<file path="src/rtl/enc_pkg.sv">
// Shared encodings for the priority scan encoder family.
package enc_pkg;

    localparam int MODE_FIXED = 0;
    localparam int MODE_RR    = 1;

endpackage

</file>
<file path="src/rtl/priority_pick.sv">
// Combinational selector: first set bit of vec_i at or above start_i, wrapping to
// the lowest set bit of the whole vector when nothing is set above the start.
module priority_pick #(
    parameter int WIDTH = 32
) (
    input  logic [WIDTH-1:0]         vec_i,
    input  logic [$clog2(WIDTH)-1:0] start_i,
    output logic [$clog2(WIDTH)-1:0] idx_o,
    output logic                     found_o
);

    localparam int IW = $clog2(WIDTH);

    logic [WIDTH-1:0] upper_mask;
    logic [WIDTH-1:0] upper_vec;
    logic [IW-1:0]    upper_idx;
    logic [IW-1:0]    any_idx;

    generate
        for (genvar gi = 0; gi < WIDTH; gi++) begin : g_mask
            assign upper_mask[gi] = (IW'(gi) >= start_i);
        end
    endgenerate

    assign upper_vec = vec_i & upper_mask;

    // Scanning downwards lets the lowest set index win the last assignment.
    always_comb begin
        upper_idx = '0;
        any_idx   = '0;
        for (int i = WIDTH - 1; i >= 0; i--) begin
            if (upper_vec[i]) upper_idx = IW'(i);
            if (vec_i[i])     any_idx   = IW'(i);
        end
    end

    assign idx_o   = (|upper_vec) ? upper_idx : any_idx;
    assign found_o = |vec_i;

endmodule

</file>
<file path="src/rtl/priority_scan_encoder.sv">
// Accepts a multi-hot request vector and emits the index of each set bit in turn,
// either lowest-first or round-robin from a pointer that persists across vectors.
module priority_scan_encoder
    import enc_pkg::*;
#(
    parameter int WIDTH = 32,
    parameter int MODE  = MODE_FIXED
) (
    input  logic                     iClk,
    input  logic                     iRst_n,
    input  logic                     iValid,
    output logic                     oReady,
    input  logic [WIDTH-1:0]         iData,
    input  logic                     iClear,
    output logic                     oValid,
    input  logic                     iReady,
    output logic [$clog2(WIDTH)-1:0] oData,
    output logic                     oLast,
    output logic [$clog2(WIDTH):0]   oCount
);

    localparam int IW = $clog2(WIDTH);
    localparam int CW = IW + 1;

    localparam logic [0:0] ST_IDLE = 1'b0;
    localparam logic [0:0] ST_SCAN = 1'b1;

    localparam logic [WIDTH-1:0] ONE_HOT = {{(WIDTH-1){1'b0}}, 1'b1};

    logic [0:0]       state_q, state_d;
    logic [WIDTH-1:0] pend_q, pend_d;
    logic [IW-1:0]    ptr_q, ptr_d;
    logic [IW-1:0]    start_idx;
    logic [IW-1:0]    pick_idx;
    logic [IW-1:0]    next_ptr;
    logic             pick_found;
    logic [CW-1:0]    pend_cnt;
    logic             scan_active;
    logic             last_one;
    logic             xfer;

    generate
        if (MODE == MODE_RR) begin : g_rr_start
            assign start_idx = ptr_q;
        end else begin : g_fixed_start
            assign start_idx = '0;
        end
    endgenerate

    priority_pick #(
        .WIDTH (WIDTH)
    ) u_pick (
        .vec_i   (pend_q),
        .start_i (start_idx),
        .idx_o   (pick_idx),
        .found_o (pick_found)
    );

    always_comb begin
        pend_cnt = '0;
        for (int i = 0; i < WIDTH; i++) begin
            pend_cnt = pend_cnt + CW'(pend_q[i]);
        end
    end

    assign scan_active = (state_q == ST_SCAN);
    assign last_one    = (pend_cnt == CW'(1));
    assign xfer        = scan_active && pick_found && iReady;
    assign next_ptr    = (pick_idx == IW'(WIDTH - 1)) ? '0 : pick_idx + 1'b1;

    // Clear wins over both a load in IDLE and a transfer in SCAN; pointer untouched.
    always_comb begin
        state_d = state_q;
        pend_d  = pend_q;
        ptr_d   = ptr_q;
        if (iClear) begin
            state_d = ST_IDLE;
            pend_d  = '0;
        end else if (state_q == ST_IDLE) begin
            if (iValid && (|iData)) begin
                pend_d  = iData;
                state_d = ST_SCAN;
            end
        end else if (xfer) begin
            pend_d = pend_q & ~(ONE_HOT << pick_idx);
            if (MODE == MODE_RR) ptr_d = next_ptr;
            if (last_one) state_d = ST_IDLE;
        end
    end

    always_ff @(posedge iClk or negedge iRst_n) begin
        if (!iRst_n) begin
            state_q <= ST_IDLE;
            pend_q  <= '0;
            ptr_q   <= '0;
        end else begin
            state_q <= state_d;
            pend_q  <= pend_d;
            ptr_q   <= ptr_d;
        end
    end

    assign oReady = (state_q == ST_IDLE);
    assign oValid = scan_active;
    assign oData  = scan_active ? pick_idx : '0;
    assign oLast  = scan_active && last_one;
    assign oCount = pend_cnt;

endmodule

</file>
<file path="config.mk">
export PLATFORM = asap7
export DESIGN_NAME = priority_scan_encoder
export DESIGN_NICKNAME = d
export VERILOG_FILES = /design/src/rtl/enc_pkg.sv /design/src/rtl/priority_pick.sv /design/src/rtl/priority_scan_encoder.sv
export SDC_FILE = /design/constraint.sdc
export NUM_CORES = 1
export LEC_CHECK = 0
export BUFFER_PORTS_ARGS = -buffer_cell BUFx3_ASAP7_75t_R
export CAP_MARGIN = 10
export CORE_MARGIN = 1
export CORE_UTILIZATION = 30
export CORNER = BC
export CTS_BUF_LIST = BUFx8_ASAP7_75t_R
export DETAILED_ROUTE_END_ITERATION = 10
export MAX_ROUTING_LAYER = M5
export PLACE_DENSITY_LB_ADDON = 0.1
export SLEW_MARGIN = 0
export SYNTH_ARGS = -nofsm -noshare
export SYNTH_HDL_FRONTEND = slang
export SYNTH_SLANG_ARGS = --single-unit
</file>
<file path="constraint.sdc">
# times in ps, capacitances in fF
create_clock -name iClk -period 570 [get_ports iClk]
set_clock_uncertainty 10 [all_clocks]
set_input_delay 85.5 -clock iClk [delete_from_list [all_inputs] [get_ports iClk]]
set_output_delay 85.5 -clock iClk [all_outputs]
set_load 5 [all_outputs]
</file>
<file path="asap7_excerpts/config.mk">
# Some lines of asap7/config.mk
# A value set with ?= is a default, which the design's own settings replace.
export DONT_USE_CELLS          = *x1p*_ASAP7* *xp*_ASAP7*
export DONT_USE_CELLS          += SDF* ICG*
export PLACE_DENSITY ?= 0.60
export MIN_ROUTING_LAYER       ?= M2
export MIN_CLK_ROUTING_LAYER   ?= M4
export MAX_ROUTING_LAYER       ?= M7
</file>
<file path="asap7_excerpts/tech.lef">
# Some lines of asap7/lef/asap7_tech_1x_201209.lef
LAYER M2
  TYPE ROUTING ;
  DIRECTION HORIZONTAL ;
  WIDTH 0.018 ;
  PITCH 0.045 0.036 ;
END M2
LAYER M3
  TYPE ROUTING ;
  DIRECTION VERTICAL ;
  PITCH 0.036 ;
  WIDTH 0.018 ;
END M3
LAYER M4
  TYPE ROUTING ;
  DIRECTION HORIZONTAL ;
  PITCH 0.048 ;
  WIDTH 0.024 ;
END M4
LAYER M5
  TYPE ROUTING ;
  DIRECTION VERTICAL ;
  PITCH 0.048 ;
  WIDTH 0.024 ;
END M5
LAYER M6
  TYPE ROUTING ;
  DIRECTION HORIZONTAL ;
  PITCH 0.064 ;
  WIDTH 0.032 ;
END M6
LAYER M7
  TYPE ROUTING ;
  DIRECTION VERTICAL ;
  PITCH 0.064 ;
  WIDTH 0.032 ;
  TYPE ROUTING ;
  DIRECTION VERTICAL ;
END M7
# Some lines of asap7/lef/asap7sc7p5t_28_R_1x_220121a.lef
SITE asap7sc7p5t
  CLASS CORE ;
  SIZE 0.054 BY 0.270 ;
END asap7sc7p5t
</file>
<file path="asap7_excerpts/setRC.tcl">
# Some lines of asap7/setRC.tcl
# Resistance in kohm and capacitance in fF, per um of wire. Final timing uses extracted values instead.
set_layer_rc -layer M2 -resistance 4.62311E-02 -capacitance 1.84542E-01
set_layer_rc -layer M3 -resistance 3.63251E-02 -capacitance 1.53955E-01
set_layer_rc -layer M4 -resistance 2.03083E-02 -capacitance 1.89434E-01
set_layer_rc -layer M5 -resistance 1.93005E-02 -capacitance 1.71593E-01
set_layer_rc -layer M6 -resistance 1.18619E-02 -capacitance 1.76146E-01
set_layer_rc -layer M7 -resistance 1.25311E-02 -capacitance 1.47030E-01
set_wire_rc -signal -resistance 3.23151E-02 -capacitance 1.73323E-01
set_wire_rc -clock -resistance 5.13971E-02 -capacitance 1.44549E-01
</file>
<file path="asap7_excerpts/cells.lib">
/* Parts of the Liberty data used for synthesis and timing (excerpt, values as in the source).
   Cells: for some kinds of gate, the type with the most total area after synthesis of the first
   run. It also covers part of the worst setup path after layout of the first run. Some of that
   path's arcs have their delay table, with only the index points near the path's slews and loads.
   Where several tables fit an arc's edges, the slowest sets its delay; tables that set no delay on
   this path are left out. Further tables are examples, with their first few index points only. All
   files have the units and conditions of the first. Other cells, attributes and tables are omitted.
   */
/* asap7/lib/NLDM/asap7sc7p5t_INVBUF_RVT_FF_nldm_220122.lib.gz */
library (asap7sc7p5t_INVBUF_RVT_FF_nldm_211120) {
  delay_model : table_lookup;
  capacitive_load_unit (1,ff);
  leakage_power_unit : "1pW";
  time_unit : "1ps";
  voltage_unit : "1V";
  nom_temperature : 0;
  nom_voltage : 0.77;
  operating_conditions (PVT_0P77V_0C) {
    process : 1;
    temperature : 0;
    voltage : 0.77;
  }
  lu_table_template (delay_template_7x7_x1) {
    variable_1 : input_net_transition;
    variable_2 : total_output_net_capacitance;
  }
  cell (BUFx6f_ASAP7_75t_R) {
    area : 0.1458;
    pin (Y) {
      direction : output;
      function : "A";
      timing () {
        related_pin : "A";
        timing_sense : positive_unate;
        timing_type : combinational;
        cell_rise (delay_template_7x7_x1) {
          index_1 ("5, 10, 20, 40");
          index_2 ("2.88, 5.76");
          values ( \
            "11.1796, 12.8783", \
            "12.7552, 14.4453", \
            "15.2904, 17.0001", \
            "18.7636, 20.5212" \
          );
        }
      }
    }
    pin (A) {
      direction : input;
      capacitance : 1.33316;
    }
  }
  cell (INVx1_ASAP7_75t_R) {
    area : 0.04374;
    leakage_power () {
      value : 32.6162;
    }
    pin (Y) {
      direction : output;
      function : "!A";
    }
    pin (A) {
      direction : input;
      capacitance : 0.683716;
    }
  }
  cell (INVx2_ASAP7_75t_R) {
    area : 0.05832;
    pin (Y) {
      direction : output;
      function : "!A";
      timing () {
        related_pin : "A";
        timing_sense : negative_unate;
        timing_type : combinational;
        cell_fall (delay_template_7x7_x1) {
          index_1 ("10, 20, 40");
          index_2 ("1.44, 2.88, 5.76, 11.52");
          values ( \
            "5.5889, 7.70026, 11.1566, 17.8942", \
            "7.02784, 9.84565, 14.151, 21.0103", \
            "8.81972, 12.6278, 18.3764, 26.9845" \
          );
        }
      }
    }
    pin (A) {
      direction : input;
      capacitance : 1.32045;
    }
  }
}
/* asap7/lib/NLDM/asap7sc7p5t_SIMPLE_RVT_FF_nldm_211120.lib.gz */
library (asap7sc7p5t_SIMPLE_RVT_FF_nldm_250407) {
  lu_table_template (delay_template_7x7) {
    variable_1 : input_net_transition;
    variable_2 : total_output_net_capacitance;
  }
  power_lut_template (power_template_7x7) {
    variable_1 : input_transition_time;
    variable_2 : total_output_net_capacitance;
  }
  cell (FAx1_ASAP7_75t_R) {
    area : 0.20412;
    cell_leakage_power : 145.43;
    leakage_power () {
      value : 145.43;
    }
    pin (CON) {
      direction : output;
      function : "(!A * !B) + (!A * !CI) + (!B * !CI)";
      internal_power () {
        related_pin : "CI";
        rise_power (power_template_7x7) {
          index_1 ("5, 10");
          index_2 ("0.72, 1.44, 2.88");
          values ( \
            "0.563796, 0.567679, 0.570539", \
            "0.555499, 0.561588, 0.566847" \
          );
        }
      }
    }
    pin (SN) {
      direction : output;
      function : "(A * B * !CI) + (A * !B * CI) + (!A * B * CI) + (!A * !B * !CI)";
      timing () {
        related_pin : "CON";
        timing_sense : negative_unate;
        timing_type : combinational_fall;
        when : "(A * B * !CI)";
        cell_fall (delay_template_7x7) {
          index_1 ("40, 80");
          index_2 ("0.72, 1.44, 2.88");
          values ( \
            "13.8285, 17.8343, 24.2401", \
            "17.2182, 22.5335, 31.1232" \
          );
        }
      }
    }
    pin (A) {
      direction : input;
      capacitance : 2.04328;
    }
    pin (B) {
      direction : input;
      capacitance : 2.24198;
    }
    pin (CI) {
      direction : input;
      capacitance : 1.65129;
    }
  }
  cell (NAND2x1_ASAP7_75t_R) {
    area : 0.08748;
    pin (Y) {
      direction : output;
      function : "(!A) + (!B)";
      timing () {
        related_pin : "A";
        timing_sense : negative_unate;
        timing_type : combinational;
        cell_rise (delay_template_7x7) {
          index_1 ("40, 80, 160");
          index_2 ("1.44, 2.88, 5.76");
          values ( \
            "19.5726, 24.8797, 33.49", \
            "26.6672, 33.6571, 44.9163", \
            "37.2873, 46.4897, 61.2265" \
          );
        }
      }
    }
    pin (A) {
      direction : input;
      capacitance : 1.07898;
    }
    pin (B) {
      direction : input;
      capacitance : 1.08055;
    }
  }
  cell (OR3x1_ASAP7_75t_R) {
    area : 0.08748;
    pin (Y) {
      direction : output;
      function : "(A) + (B) + (C)";
      timing () {
        related_pin : "B";
        timing_sense : positive_unate;
        timing_type : combinational;
        cell_fall (delay_template_7x7) {
          index_1 ("10, 20, 40");
          index_2 ("1.44, 2.88");
          values ( \
            "22.8326, 27.0857", \
            "25.0305, 29.2927", \
            "28.6273, 33.0291" \
          );
        }
      }
    }
    pin (A) {
      direction : input;
      capacitance : 0.653695;
    }
    pin (B) {
      direction : input;
      capacitance : 0.613187;
    }
    pin (C) {
      direction : input;
      capacitance : 0.646268;
    }
  }
  cell (XNOR2x2_ASAP7_75t_R) {
    area : 0.16038;
    pin (Y) {
      direction : output;
      function : "(A * B) + (!A * !B)";
      timing () {
        related_pin : "B";
        timing_sense : negative_unate;
        timing_type : combinational;
        when : "!A";
        cell_fall (delay_template_7x7) {
          index_1 ("5, 10");
          index_2 ("1.44, 2.88");
          values ( \
            "24.56, 27.1547", \
            "25.7601, 28.3497" \
          );
        }
      }
    }
    pin (A) {
      direction : input;
      capacitance : 1.08224;
    }
    pin (B) {
      direction : input;
      capacitance : 1.01434;
    }
  }
}
/* asap7/lib/NLDM/asap7sc7p5t_SEQ_RVT_FF_nldm_220123.lib */
library (asap7sc7p5t_SEQ_RVT_FF_nldm_220123) {
  power_lut_template (passive_power_template_7x1) {
    variable_1 : input_transition_time;
  }
  cell (DFFASRHQNx1_ASAP7_75t_R) {
    area : 0.37908;
    leakage_power () {
      value : 190.671;
    }
    pin (QN) {
      direction : output;
      function : "IQN";
    }
    pin (CLK) {
      direction : input;
      capacitance : 0.503152;
      internal_power () {
        when : "(!D * !RESETN * !SETN * !QN)";
        rise_power (passive_power_template_7x1) {
          index_1 ("5, 10");
          values ( \
            "0.3345, 0.32966" \
          );
        }
      }
    }
    pin (D) {
      direction : input;
      capacitance : 0.623429;
    }
    pin (RESETN) {
      direction : input;
      capacitance : 0.802909;
    }
    pin (SETN) {
      direction : input;
      capacitance : 1.16446;
    }
    ff (IQN,IQNN) {
      clear : "!SETN";
      clocked_on : "CLK";
      next_state : "!D";
      preset : "!RESETN";
    }
  }
}
</file>
# Word level (Yosys, flattened, before mapping)
# Index checks and enable logic that the tools add are counted.
[classes]
n_addsub = 31
multipliers = 0
div_mod_pow = 0
magnitude_cmp = 0
n_eq_ne = 2
n_shift = 1
n_mux = 42
n_bitwise = 3
n_reduce_logical = 8
[op_table]
columns = ["operator", "count"]
rows = [
  ["two-way mux 5 bit", 33],
  ["adder 6 x 1 -> 6 bit", 26],
  ["two-way mux 32 bit", 4],
  ["OR reduction 32 bit", 2],
  ["AND 32 bit", 1],
  ["inverter 32 bit", 1],
  ["left shift 1 x 5 -> 32 bit (first input constant)", 1],
  ["adder 5 x 1 -> 6 bit", 1],
  ["== test 6 x 1 -> 1 bit (second input constant)", 1],
  ["adder 4 x 1 -> 5 bit", 1],
  ["two-way mux 1 bit", 5],
  ["adder 3 x 1 -> 4 bit", 1],
  ["logical AND 1 bit", 4],
  ["adder 2 x 1 -> 3 bit", 1],
  ["!= test 3 x 2 -> 1 bit (second input constant)", 1],
  ["nonzero test 3 bit", 1],
  ["adder 1 x 1 -> 2 bit", 1],
  ["AND reduction 2 bit", 1],
  ["inverter 1 bit", 1],
]
[word_totals]
register_bits = 33
latch_bits = 0
mem_bits_rw = 0
mem_bits_ro = 0
out_inout_bits = 14
mem_count = 0

# Longest topological paths before layout
# Gate-level depths: netlist of the first run.
[depth]
depth_word = 38
depth_mapped = 20
mapped_depth_nobuf = 19

# Modules after synthesis
# From an unflattened synthesis of the first run, not the netlist that was laid out.
[hier_totals]
hier_cells = 541
area_unflattened_um2 = 60.434
[modules_own_cells]
columns = ["mod", "instances", "cells_each", "area_each_um2"]
rows = [
  ["priority_scan_encoder", 1, 305, 38.550],
  ["priority_pick", 1, 236, 21.885],
]

# Worst setup path before layout of the first run
# No wires, ideal clock.
[synth_timing]
path_kind = "flip-flop to output port"
from = "register pend_q[3]"
to = "output oLast"
t_arrival_ps = 527.9
setup_slack_ps = -53.4
path_stages_with_launch = 19
cell_sequence = "DFFASRHQNx1 INVx1 FAx1 FAx1 INVx1 FAx1 INVx1 FAx1 INVx1 FAx1 INVx1 FAx1 NAND2x1 FAx1 INVx1 MAJx2 MAJx2 XNOR2x2 NOR3x1"
[synth_via]
elab_chain_cells = 31
[synth_rtl]
columns = ["element", "line_no", "source"]
rows = [
  ["start: declaration", "priority_scan_encoder.sv:31", "logic [WIDTH-1:0] pend_q, pend_d;"],
  ["start signal: assignment", "priority_scan_encoder.sv:98", "pend_q <= pend_d;"],
  ["adder 3 x 1 -> 4 bit", "priority_scan_encoder.sv:62", "pend_cnt = pend_cnt + CW'(pend_q[i]);"],
  ["adder 4 x 1 -> 5 bit", "priority_scan_encoder.sv:62", ""],
  ["adder 5 x 1 -> 6 bit", "priority_scan_encoder.sv:62", ""],
  ["adder 6 x 1 -> 6 bit (26 in a row)", "priority_scan_encoder.sv:62", ""],
  ["via oCount[4]", "priority_scan_encoder.sv:19", "output logic [$clog2(WIDTH):0] oCount"],
  ["== test 6 x 1 -> 1 bit", "priority_scan_encoder.sv:67", "assign last_one = (pend_cnt == CW'(1));"],
  ["logical AND 1 bit", "priority_scan_encoder.sv:106", "assign oLast = scan_active && last_one;"],
  ["end: declaration", "priority_scan_encoder.sv:18", "output logic oLast,"],
]
# The timed path passes the listed nets, and every way through them passes these cells.

# Final worst setup path of the first run
[layout_timing]
from = "register pend_q[3]"
to = "output oLast"
[layout_via]
elab_chain_cells = 31
[layout_rtl]
columns = ["element", "line_no"]
rows = [
  ["adder 3 x 1 -> 4 bit", "priority_scan_encoder.sv:62"],
  ["adder 4 x 1 -> 5 bit", "priority_scan_encoder.sv:62"],
  ["adder 5 x 1 -> 6 bit", "priority_scan_encoder.sv:62"],
  ["adder 6 x 1 -> 6 bit (26 in a row)", "priority_scan_encoder.sv:62"],
  ["== test 6 x 1 -> 1 bit", "priority_scan_encoder.sv:67"],
  ["logical AND 1 bit", "priority_scan_encoder.sv:106"],
]
# No other way between the ends.

# The excerpt's cells in the synthesized netlist of the first run
[synth_cells_by_type]
columns = ["cell", "count", "total_area_um2"]
rows = [
  ["DFFASRHQNx1", 33, 12.510],
  ["FAx1", 24, 4.899],
  ["INVx1", 75, 3.280],
  ["OR3x1", 29, 2.537],
  ["NAND2x1", 18, 1.575],
  ["XNOR2x2", 8, 1.283],
  ["BUFx6f", 2, 0.292],
  ["types not in the excerpt (29)", 194, 22.016],
  ["total", 383, 48.391],
]

# Worst setup path after layout of the first run, arc by arc
# Extracted parasitics: loads include the wires, and delays are computed at the effective capacitance, not at the whole load.
[layout_launch]
path_kind = "flip-flop to output port"
launch_clk_at_ps = 36.7
[layout_arcs]
columns = ["cell", "arc", "edge_in_out", "input_wire_delay_ps", "input_transition_ps", "load_cap_fF", "cell_delay_ps"]
rows = [
  ["DFFASRHQNx1", "CLK -> QN", "rise -> rise", 0.0, 11.9, 2.37, 46.2],
  ["INVx2", "A -> Y", "rise -> fall", 0.2, 24.6, 3.18, 10.8],
  ["FAx1", "B -> CON", "fall -> rise", 0.4, 14.0, 3.50, 31.9],
  ["FAx1", "CON -> SN", "rise -> fall", 0.0, 54.7, 2.13, 22.9],
  ["FAx1", "A -> CON", "fall -> rise", 0.2, 45.9, 1.97, 29.9],
  ["FAx1", "CON -> SN", "rise -> fall", 0.0, 42.5, 0.72, 14.0],
  ["INVx1", "A -> Y", "fall -> rise", 0.1, 25.7, 2.77, 17.0],
  ["FAx1", "B -> CON", "rise -> fall", 0.4, 22.6, 2.31, 23.8],
  ["FAx1", "CON -> SN", "fall -> rise", 0.0, 36.1, 0.75, 16.1],
  ["INVx1", "A -> Y", "rise -> fall", 0.1, 31.4, 1.68, 12.6],
  ["FAx1", "CI -> CON", "fall -> rise", 0.1, 15.8, 2.29, 25.0],
  ["FAx1", "CON -> SN", "rise -> fall", 0.0, 45.5, 0.82, 14.9],
  ["INVx1", "A -> Y", "fall -> rise", 0.1, 27.5, 1.81, 14.2],
  ["FAx1", "CI -> CON", "rise -> fall", 0.1, 17.9, 1.76, 19.2],
  ["FAx1", "CON -> SN", "fall -> rise", 0.0, 30.2, 0.72, 14.7],
  ["INVx1", "A -> Y", "rise -> fall", 0.1, 29.7, 2.07, 13.6],
  ["FAx1", "A -> SN", "fall -> fall", 0.1, 17.4, 1.85, 44.1],
  ["NAND2x1", "A -> Y", "fall -> rise", 0.1, 41.6, 2.86, 25.1],
  ["FAx1", "A -> CON", "rise -> fall", 0.2, 28.9, 1.69, 19.8],
  ["XNOR2x2", "B -> Y", "fall -> rise", 0.1, 35.5, 1.08, 26.6],
  ["XNOR2x2", "B -> Y", "rise -> fall", 0.1, 8.6, 2.16, 26.6],
  ["OR3x1", "B -> Y", "fall -> fall", 0.2, 10.6, 2.81, 26.8],
  ["NOR3x2", "C -> Y", "fall -> rise", 0.4, 20.1, 2.25, 12.7],
  ["BUFx6f", "A -> Y", "rise -> rise", 0.2, 14.5, 5.15, 15.0],
]
[layout_capture]
t_arrival_ps = 563.7
required_ps = 474.5
setup_slack_ps = -89.2

==> results of run 1 <==
## routing by layer
layer | track usage | up-vias | share of wire
M2 | 0.210 | 2538 | 0.42
M1 | - | 1509 | -
M7 | - | - | 0
M3 | 0.179 | 241 | 0.50
M5 | 0.0163 | 0 | 0.023
M6 | - | 0 | 0
M4 | 0.0143 | 34 | 0.063
## state kept, by name, summed over array words and instances (netlist names)
register and count:
pend_q 32, oValid 1
## cell type report
type / instances / area share
multi-input cells: 260 / 0.514
flip-flops and latches: 33 / 0.204
repair buffers: 95 / 0.141
inverters: 75 / 0.0545
well taps: 92 / 0.0438
tie cells: 33 / 0.0236
clock buffers: 6 / 0.0171
clock inverters: 2 / 0.00191
## worst paths after layout
| path | cells past startpoint | to | slack [ps] | start |
|---|---|---|---|---|
| min | 1 | pend_q[20]$_DFFE_PN0P_ | 47 | iRst_n |
| min reg2reg | 3 | pend_q[22]$_DFFE_PN0P_ | 54 | pend_q[22]$_DFFE_PN0P_ |
| max | 18 | oLast | -89 | pend_q[3]$_DFFE_PN0P_ |
| max in group asynchronous | 1 | pend_q[3]$_DFFE_PN0P_ | 482 | iRst_n |
| min in group iClk | 3 | pend_q[6]$_DFFE_PN0P_ | 50 | iData[6] |
| max reg2reg | 21 | oValid$_DFF_PN0_ | -0.4 | pend_q[3]$_DFFE_PN0P_ |
## cell families (layout without fill, tap and decap cells)
| kind of cell | count (synthesis) | count (layout) | share of synthesized area |
|---|---|---|---|
| other | 1 | 33 | 0.000904 |
| AND/OR/NAND/NOR | 126 | 126 | 0.243 |
| flip-flops | 33 | 33 | 0.259 |
| buffers and inverters | 89 | 178 | 0.0928 |
| XOR/XNOR | 11 | 11 | 0.0365 |
| adder cells (fa/ha/maj) | 28 | 28 | 0.112 |
| AO/OA/AOI/OAI | 95 | 95 | 0.256 |
## layout by cell type (no fill, tap or decap), types with 3 or more instances in the layout
cell type,Yosys,routed
BUFx3_ASAP7_75t_R,3,90
INVx1_ASAP7_75t_R,75,72
DFFASRHQNx1_ASAP7_75t_R,33,33
TIEHIx1_ASAP7_75t_R,1,33
OR3x1_ASAP7_75t_R,29,29
OAI21x1_ASAP7_75t_R,28,28
FAx1_ASAP7_75t_R,24,24
AND4x1_ASAP7_75t_R,20,20
NAND2x1_ASAP7_75t_R,18,18
AND2x2_ASAP7_75t_R,17,17
AO21x1_ASAP7_75t_R,15,15
OA222x2_ASAP7_75t_R,15,15
NOR2x1_ASAP7_75t_R,12,12
OR4x1_ASAP7_75t_R,10,10
AOI22x1_ASAP7_75t_R,10,10
XNOR2x2_ASAP7_75t_R,8,8
AND3x1_ASAP7_75t_R,8,8
AO32x1_ASAP7_75t_R,6,6
BUFx8_ASAP7_75t_R,0,6
OA211x2_ASAP7_75t_R,5,5
OR2x2_ASAP7_75t_R,5,5
BUFx6f_ASAP7_75t_R,2,5
INVx2_ASAP7_75t_R,0,4
MAJx2_ASAP7_75t_R,4,4
OA21x2_ASAP7_75t_R,4,4
XOR2x2_ASAP7_75t_R,3,3
OA31x2_ASAP7_75t_R,3,3
AOI21x1_ASAP7_75t_R,3,3
AO221x1_ASAP7_75t_R,3,3
## per-stage QoR
step                      setup TNS (ps)  cell area, sq um
after floorplan                    -66.5              50.0
after global placement              -155              59.2
after detailed placement            -162              59.2
after CTS                           -384              60.9
after global routing                -599              61.2
final                               -361              61.2
## what timing repair did
action | 4_1_cts | 5_1_grt
setup buffers | 5 | 4
gates resized for setup | 6 | 4
pin swaps | 7 | 3
endpoints found under the setup margin | 7 | 8
hold buffers | 0 | 0
==> results by stage, run 1 <==
Die:
- The number of placed I/O pins is 51.
- The area of the die is 216 sq um.
- The initial core utilization is 0.308.
- The floorplan has 46 rows.
- The die height is 14.7 microns.
- The placeable core area is 157 sq um.
- From left edge to right edge, the die measures 14.7 microns.

Route:
- The final antenna-violating net count is 0.
- Dividing the detail-routed wire length by the instance count gives 2.50 microns.
- The overall via count from detail_route is 4322.
- In the final routing, the length of wire on M2 measures 620 microns.
- The remaining design rule violation count is 0.
- In the detailed route, the total length drawn on M3 is 741 microns.
- The vias per cell is 7.25.
- For this block, the initial DRC count from the detailed router was 87.
- The routed design uses 94 microns of M4 wire.
- The detailed-router iteration count before antenna repair is 4.
- The wire length after detailed routing is 1.49 mm.

Global routing:
- Entering global routing, the biggest net connects 34 pins.
- The global-route wire length before repair is 2.25 mm.
- The remaining global-route overflow is 0.
- In the global route stage, overall resource usage came out at 0.113.
- The via count of the first global-routing pass is 3888.

Logic synthesis:
- The count of different cell masters after synthesis is 36.
- The most used flip-flop cell after synthesis is DFFASRHQNx1_ASAP7_75t_R.
- Yosys attributes the largest share of cell area to DFFASRHQNx1_ASAP7_75t_R (26%), FAx1_ASAP7_75t_R (10%), INVx1_ASAP7_75t_R (6.8%).
- The post-synthesis average cell area is 0.126 sq um.
- The share of synthesized area in the top cell type comes to 0.259.
- Of all flip-flops after synthesis, the portion carrying an async set or reset was 1.00.
- After synthesis the cells add up to 48.4 sq um.
- The number of standard cells after synthesis is 383.
- By instance count, the leading cell after synthesis is INVx1_ASAP7_75t_R.
- The commonest cells after synthesis are INVx1_ASAP7_75t_R (75), DFFASRHQNx1_ASAP7_75t_R (33), OR3x1_ASAP7_75t_R (29), OAI21x1_ASAP7_75t_R (28), FAx1_ASAP7_75t_R (24).
- The cell accounting for the most synthesized area is DFFASRHQNx1_ASAP7_75t_R.
- For this run, the number of Yosys warnings is 1.
- The register bit total from synthesis is 33.
- The sequential area share after synthesis is 0.259.

CTS:
- The clock-pin slew on the worst setup and hold paths is 12 ps.
- The number of clock buffers inserted by TritonCTS is 5.
- Clock tree synthesis found a total of 33 sinks.
- TritonCTS built the clock tree.
- For the worst-skew pair, the clock arrives at the later sink with an insertion delay of 37 ps.
- The maximum clock path buffer count is 2.
- The cell at the root of the clock tree is BUFx8_ASAP7_75t_R.
- The H-tree depth is 2.

Cells and area:
- The number of fill cells in the layout is 866.
- The fraction of final layout cells with drive strength greater than 1 is 0.345.
- The antenna diode instance count is 0.
- The multi-input combinational cells in the finished layout cover a total of 31.5 sq um.
- The net count of the finished layout is 564.
- In the final layout, flip-flops and latches occupy 12.5 sq um.
- The area growth from synthesis to layout is 26.5%.
- The finished layout holds 596 standard cells, fillers aside.
- For this run, the share of the core covered by cells in the final layout is 0.390.

Worst setup path:
- The dominant delay contributor by cell family on the critical path is adder cells.
- Along the worst path, the maximum fanout reaches 2.
- The startpoint kind of the worst setup timing path is a flop.
- The total buffers and inverters traversed by the critical path is 6.
- The largest stage delay on the critical path is 55 ps.
- The endpoint required time on the critical path is 475 ps.
- The arrival time at the worst endpoint is 564 ps.
- The endpoint type of the worst setup path is an output pin.
- Walking the worst path, the cells encountered are INVx2, FAx1, FAx1, INVx1, FAx1, INVx1, FAx1, INVx1, FAx1, INVx1, FAx1, NAND2x1, FAx1, XNOR2x2, XNOR2x2, OR3x1, NOR3x2, BUFx6f.
- The most repeated library cell on the critical path is FAx1_ASAP7_75t_R.
- The critical path is of the reg -> out type.
- The cell with the biggest individual delay on the critical path is FAx1_ASAP7_75t_R.

STA:
- The worst hold slack after final layout is 47.1 ps.
- The worst slew margin relative to its limit is 0.637.
- The count of endpoints failing setup in the final report is 8.
- The minimum setup slack in the final design is -89.2 ps.
- The pin slew with the least headroom to its limit is 116 ps.
- The post-route clock period utilization is 1.16.
- Setup repair after global routing could not meet its margin everywhere.
- The max-slew violation count is 0.
- The total count of hold-check failures in the final report is 0.
- Based on the critical path, the design can be clocked at up to 1.52 GHz.
- For the finished layout, the period the worst path requires is 659 ps.

Status:
- The run finished, with violations left.
- The final reports fail on setup timing.

Placement:
- The number of instances in the placed design is 582.
- Input and output buffers added on the ports amount to 50.
- The half-perimeter wire length after placement is 1.18 mm.
- Prior to clock tree synthesis, the placed netlist has a worst setup slack of -56.9 ps.
- The routability-driven placement congestion ratio is 0.667.

Run:
- The number of max-cap violations is 0.

Worst hold path:
- The type of the worst min-delay path is in -> async.
Power of run 1 is not shown: default switching activity piles up to over one toggle a cycle in this logic, so the estimate is an artifact.
==> inputs of run 2 (changes only) <==
CORE_UTILIZATION = 35   (was 30)
SKIP_CTS_REPAIR_TIMING = 1   (was unset)
==> results by stage, run 2 (same netlist as run 1, synthesis figures left out) <==
STA:
- The post-route clock period utilization is 1.15 (-0.00425).
- The peak clock frequency supported by timing is 1.52 GHz (+0.37%).
- The minimum setup slack in the final design is -86.8 ps (+2.42 ps).
- The worst hold slack after final layout is 43.3 ps (-3.81 ps).
- The worst slew margin relative to its limit came to 0.632 (-0.00462).
- The count of endpoints failing setup in the final report is 6 (-2).
- The total count of hold-check failures in the final report is 0 (unchanged).
- The post-route setup TNS was -328 ps (+32.4 ps).
- The max-slew violation count is 0 (unchanged).
- The minimum period implied by the final worst setup slack is 657 ps (-2.42 ps).
- The pin slew with the least headroom to its limit came to 118 ps (+1.48 ps).
- Setup repair after global routing could not meet its margin everywhere.

Die:
- The area of the die is 189 sq um (-12%).
- The die extent in x is 13.8 microns (-6.4%).
- The number of placed I/O pins was 51 (unchanged).
- The initial core utilization is 0.356 (+0.0474).
- The placeable core area is 136 sq um (-13%).
- The die height is 13.8 microns (-6.4%).
- The cell row count was 43 (-6.5%).

Route:
- The routed wire length per instance came to 2.46 microns (-1.6%).
- The vias per cell is 7.23 (-0.26%).
- The DRC violation total after the first TritonRoute iteration came to 59 (-32%).
- The overall via count from detail_route was 4253 (-1.6%).
- The wire length after detailed routing was 1.45 mm (-3.0%).
- The final antenna-violating net count was 0 (unchanged).
- The detailed-router iteration count before antenna repair was 3 (-1).
- The remaining design rule violation count is 0 (unchanged).

Global routing:
- The via count of the first global-routing pass is 3932 (+1.1%).
- The largest net degree at the start of global routing was 34 (unchanged).
- The global-route wire length before repair came to 2.22 mm (-1.7%).
- The global-route usage over all layers is 0.124 (+0.0105).
- The remaining global-route overflow is 0 (unchanged).

CTS:
- The CTS tree is built.
- The clock-pin slew on the worst setup and hold paths came to 11 ps (about the same).
- The insertion delay to the later sink of the worst-skew pair was 37 ps (about the same).
- The tree is rooted in a BUFx8_ASAP7_75t_R.
- The number of clock buffers inserted by TritonCTS is 5 (unchanged).
- The total clock sinks is 33 (unchanged).
- The H-tree depth is 2 (unchanged).
- The maximum clock path buffer count is 2 (unchanged).

Placement:
- The worst slack after detailed placement is -57.7 ps (-0.841 ps).
- The area after detailed placement came to 58.9 sq um (-0.59%).
- The routability-driven placement congestion ratio is 0.653 (-2.0%).
- The count of buffers from port buffering is 50 (unchanged).
- The half-perimeter wire length after placement is 1.13 mm (-4.1%).

Cells and area:
- Leaving out fill and tap cells, the most frequent cells in the layout are BUFx3_ASAP7_75t_R (90), INVx1_ASAP7_75t_R (73), DFFASRHQNx1_ASAP7_75t_R (33), TIEHIx1_ASAP7_75t_R (33), OR3x1_ASAP7_75t_R (29).
- The number of flip-flops under the largest register name is 32 (unchanged).
- The fraction of final layout cells with drive strength greater than 1 is 0.341 (-0.00460).
- The leading cell type in the layout, fill and taps excluded is BUFx3_ASAP7_75t_R.
- The area added between synthesis and finish is 25.2%.
- The number of fill cells in the layout is 731 (-16%).
- The antenna diode instance count came to 0 (unchanged).
- The design area is 60.6 sq um (-1.0%).
- The final net count is 562 (-0.35%).
- The register with the most flip-flops in the final layout is pend_q.

Worst setup path:
- The startpoint kind of the worst setup timing path is a flop.
- The cell depth of the worst flop-to-flop path is 21 (unchanged).
- The endpoint type of the worst setup path is an output pin.
- The critical path is of the reg -> out type.
- The worst-path maximum fanout is 2 (unchanged).
- The endpoint required time on the critical path was 475 ps (about the same).
- The arrival time at the worst endpoint is 561 ps (-2 ps).

Status:
- The checks that failed: setup timing.
- The run finished, with violations left.

Run:
- The number of max-cap violations came to 0 (unchanged).

Worst hold path:
- The type of the worst min-delay path is in -> async.
## run 2: worst max-delay path: stages (launching register included)
cell and delay, ps:
DFFASRHQNx1_ASAP7_75t_R 43, INVx1_ASAP7_75t_R 14, FAx1_ASAP7_75t_R 54, FAx1_ASAP7_75t_R 45, INVx1_ASAP7_75t_R 17, FAx1_ASAP7_75t_R 40, INVx1_ASAP7_75t_R 13, FAx1_ASAP7_75t_R 39
INVx1_ASAP7_75t_R 14, FAx1_ASAP7_75t_R 34, INVx1_ASAP7_75t_R 14, FAx1_ASAP7_75t_R 44, NAND2x1_ASAP7_75t_R 25, FAx1_ASAP7_75t_R 21, INVx1_ASAP7_75t_R 13, MAJx2_ASAP7_75t_R 21
MAJx2_ASAP7_75t_R 17, XNOR2x2_ASAP7_75t_R 29, NOR3x2_ASAP7_75t_R 9, BUFx3_ASAP7_75t_R 18
## run 2: path summary, 6_finish.rpt
check	startpoint	end	slack (ps)
worst min-delay path	iRst_n	pend_q[5]$_DFFE_PN0P_	43
max in group asynchronous	iRst_n	pend_q[13]$_DFFE_PN0P_	479
worst min register to register	pend_q[22]$_DFFE_PN0P_	pend_q[22]$_DFFE_PN0P_	52
worst max-delay path	pend_q[0]$_DFFE_PN0P_	oLast	-87
min in group iClk	iData[7]	pend_q[7]$_DFFE_PN0P_	50
worst max register to register	pend_q[0]$_DFFE_PN0P_	oValid$_DFF_PN0_	4
## run 2: layer usage
metal	GRT usage	routed length, microns
M7	-	0
M6	-	0
M5	0.0195	32
M4	0.0176	118
M3	0.202	741
M2	0.220	554
## run 2: cell type report
class,instances,area [sq um],area share
multi-input cells,260,31.5,0.519
tie cells,33,1.44,0.0238
well taps,86,2.51,0.0414
flip-flops and latches,33,12.5,0.206
clock inverters,3,0.160,0.00265
repair buffers,93,8.31,0.137
clock buffers,5,0.875,0.0144
inverters,75,3.32,0.0548
## run 2: through the flow
| step | utilization | std cells |
|---|---|---|
| 5_1_grt | 0.446 | 588 |
| 2_1_floorplan | - | 415 |
| 6_report | 0.446 | 588 |
| 4_1_cts | 0.440 | 582 |
| 3_5_place_dp | 0.433 | 574 |
| 3_3_place_gp | 0.433 | 574 |
Power of run 2 is left out for the same reason.
==> inputs of run 3 (changes only) <==
SLEW_MARGIN = unset   (was 0)
clock period = 740 ps   (was 570 ps; I/O delays follow)
==> results by stage, run 3 (same netlist as run 1, synthesis figures left out) <==
Status:
- The flow ran to the end, and the final reports show no timing, DRC or antenna violations.

Route:
- The wire length on M2 came to 542 microns (-2.2%).
- The M4 wirelength from detailed routing was 141 microns (+19%).
- The final antenna-violating net count is 0 (unchanged).
- The DRC violation total after the first TritonRoute iteration is 102 (+73%).
- The detailed-router iteration count before antenna repair is 4 (+1).
- The vias per cell is 7.43 (+2.7%).
- The M3 wirelength from detailed routing is 706 microns (-4.7%).
- The wire length after detailed routing was 1.43 mm (-1.4%).
- The overall via count from detail_route is 4087 (-3.9%).
- The remaining design rule violation count came to 0 (unchanged).
- The routed wire length per instance is 2.59 microns (+5.4%).

Cells and area:
- The fraction of final layout cells with drive strength greater than 1 is 0.280 (-0.0605).
- In the layout the commonest cells are INVx1_ASAP7_75t_R (75), BUFx3_ASAP7_75t_R (56), DFFASRHQNx1_ASAP7_75t_R (33), TIEHIx1_ASAP7_75t_R (33), OR3x1_ASAP7_75t_R (29).
- The antenna diode instance count is 0 (unchanged).
- The final standard cell utilization of the core came to 0.419 (-0.0266).
- Leaving out fill and tap cells, the most frequent cell in the layout is INVx1_ASAP7_75t_R.
- Ranked by flip-flop count, first place goes to pend_q.
- The area added between synthesis and finish is 17.8%.
- The number of flip-flops under the largest register name is 32 (unchanged).
- The number of fill cells in the layout was 736 (+0.68%).
- The design area is 57.0 sq um (-6.0%).
- The final net count is 525 (-6.6%).

STA:
- The worst path needs 715 ps of the cycle, external delays included.
- In the finished design, the share of the clock period the worst path needs comes to 0.966.
- The peak clock frequency supported by timing is 1.40 GHz.
- The total count of hold-check failures in the final report is 0 (unchanged).
- The max-slew violation count is 0 (unchanged).
- The worst slew margin relative to its limit is 0.372 (-0.260).
- The pin slew with the least headroom to its limit is 201 ps (+83.3 ps).
- The count of endpoints failing setup in the final report is 0 (-6).

Die:
- The area of the die is 189 sq um (unchanged).
- The die height is 13.8 microns (unchanged).
- The initial core utilization is 0.356 (unchanged).
- The placeable core area is 136 sq um (unchanged).
- The die extent in x is 13.8 microns (unchanged).
- The number of placed I/O pins is 51 (unchanged).
- The cell row count is 43 (unchanged).

Worst setup path:
- The worst-case register-to-register setup slack is 169 ps (+165 ps).
- The dominant delay contributor by cell family on the critical path is adder cells.
- The largest stage delay on the critical path is 67 ps (+14 ps).
- The startpoint kind of the worst setup timing path is a flop.
- The capture instance of the worst register-to-register path is oValid$_DFF_PN0_.
- The startpoint-to-endpoint class of the critical path is reg -> out.
- Counting stages on the worst path, the most repeated cell is FAx1_ASAP7_75t_R.
- The worst-path maximum fanout came to 8 (+6).
- The endpoint required time on the critical path is 619 ps (+145 ps).
- The cell depth of the worst flop-to-flop path is 17 (-19%).
- The total buffers and inverters traversed by the critical path is 5 (-2).
- Tracing the worst setup path back leads to its startpoint at pend_q[11]$_DFFE_PN0P_.
- For this design, the slowest cell found on the critical path is DFFASRHQNx1_ASAP7_75t_R.
- The arrival time at the worst endpoint is 594 ps (+33 ps).
- The worst register-to-register path begins at pend_q[11]$_DFFE_PN0P_.
- Walking the worst path, the cells encountered are FAx1, FAx1, FAx1, INVx1, FAx1, INVx1, FAx1, INVx1, FAx1, NAND2x1, FAx1, INVx1, MAJx2, MAJx2, XNOR2x2, NOR3x1, BUFx3.
- The endpoint type of the worst setup path is an output pin.

Worst hold path:
- The type of the worst min-delay path is reg -> reg.
- The number of instances on the worst hold path is 2.
- The capture endpoint of the worst hold path is pend_q[3]$_DFFE_PN0P_.
- The startpoint identified for the worst hold timing path is pend_q[3]$_DFFE_PN0P_.

CTS:
- The cell at the root of the clock tree is BUFx8_ASAP7_75t_R.
- The CTS tree is built.
- The maximum clock path buffer count is 2 (unchanged).
- The H-tree depth is 2 (unchanged).
- The insertion delay to the later sink of the worst-skew pair is 37 ps (about the same).
- The clock-pin slew on the worst setup and hold paths is 12 ps (about the same).
- The number of clock buffers inserted by TritonCTS is 5 (unchanged).
- The total clock sinks came to 33 (unchanged).

Global routing:
- The global-route usage over all layers was 0.120 (-0.00399).
- The routing usage on M2 is 0.216 (-0.00317).
- The layer flagged by global routing as most heavily used is M2.
- The M3 routing resource usage after global routing is 0.186 (-0.0157).
- The remaining global-route overflow came to 0 (unchanged).
- The M4 capacity usage during global routing was 0.0230 (+0.00539).
- The via count of the first global-routing pass is 3739 (-4.9%).
- The largest net degree at the start of global routing is 34 (unchanged).
- The global-route wire length before repair is 2.14 mm (-3.3%).

Run:
- The number of max-cap violations is 0 (unchanged).

Placement:
- The count of buffers from port buffering is 50 (unchanged).
- The area after detailed placement is 55.5 sq um (-5.8%).
- The routability-driven placement congestion ratio was 0.688 (+5.3%).
- The half-perimeter wire length after placement is 1.10 mm (-2.3%).
==> run 3: through the flow <==
stage          setup WS, ps  std cells  setup TNS, ps  hold WS, ps
2_1_floorplan          91.1        415              0         44.6
3_3_place_gp           62.8        537              0         47.6
3_5_place_dp           58.5        537              0         48.3
4_1_cts                17.6        544              0         48.6
5_1_grt               -1.74        550          -1.74         45.0
6_report               25.0        550              0         44.0
==> run 3: area by class of cell <==
type | instances | area (sq um) | area share
Multi-Input combinational cell | 260 | 31.3 | 0.550
Sequential cell | 33 | 12.5 | 0.219
Timing Repair Buffer | 56 | 4.90 | 0.0860
Inverter | 75 | 3.28 | 0.0576
Tap cell | 86 | 2.51 | 0.0440
Tie cell | 33 | 1.44 | 0.0253
Clock buffer | 5 | 0.875 | 0.0153
Clock inverter | 2 | 0.131 | 0.00230
==> run 3: worst max path at each step <==
stage | endpoint | slack (ps) | cells past startpoint
2_1_floorplan | oLast | 91 | 18
3_3_place_gp | oLast | 63 | 19
3_5_place_dp | oLast | 59 | 19
4_1_cts | oLast | 18 | 19
5_1_grt | oLast | -2 | 19
6_report | oLast | 25 | 17
==> run 3: per-layer routing <==
metal / vias to the layer above / part of all wire
M5: 0 / 0.025
M6: 0 / 0
M4: 41 / 0.099
M3: 296 / 0.50
M1: 1431 / -
M2: 2319 / 0.38
M7: - / 0
==> run 3: worst register-to-register path, stage delays in order (launching register included) <==
cell	delay [ps]
DFFASRHQNx1_ASAP7_75t_R	67
FAx1_ASAP7_75t_R	58
FAx1_ASAP7_75t_R	56
FAx1_ASAP7_75t_R	51
INVx1_ASAP7_75t_R	17
FAx1_ASAP7_75t_R	40
INVx1_ASAP7_75t_R	13
FAx1_ASAP7_75t_R	36
INVx1_ASAP7_75t_R	15
FAx1_ASAP7_75t_R	44
NAND2x1_ASAP7_75t_R	20
FAx1_ASAP7_75t_R	26
INVx1_ASAP7_75t_R	12
MAJx2_ASAP7_75t_R	23
MAJx2_ASAP7_75t_R	20
XNOR2x2_ASAP7_75t_R	22
NOR3x1_ASAP7_75t_R	13
AOI211x1_ASAP7_75t_R	13
Power of run 3 is left out for the same reason.
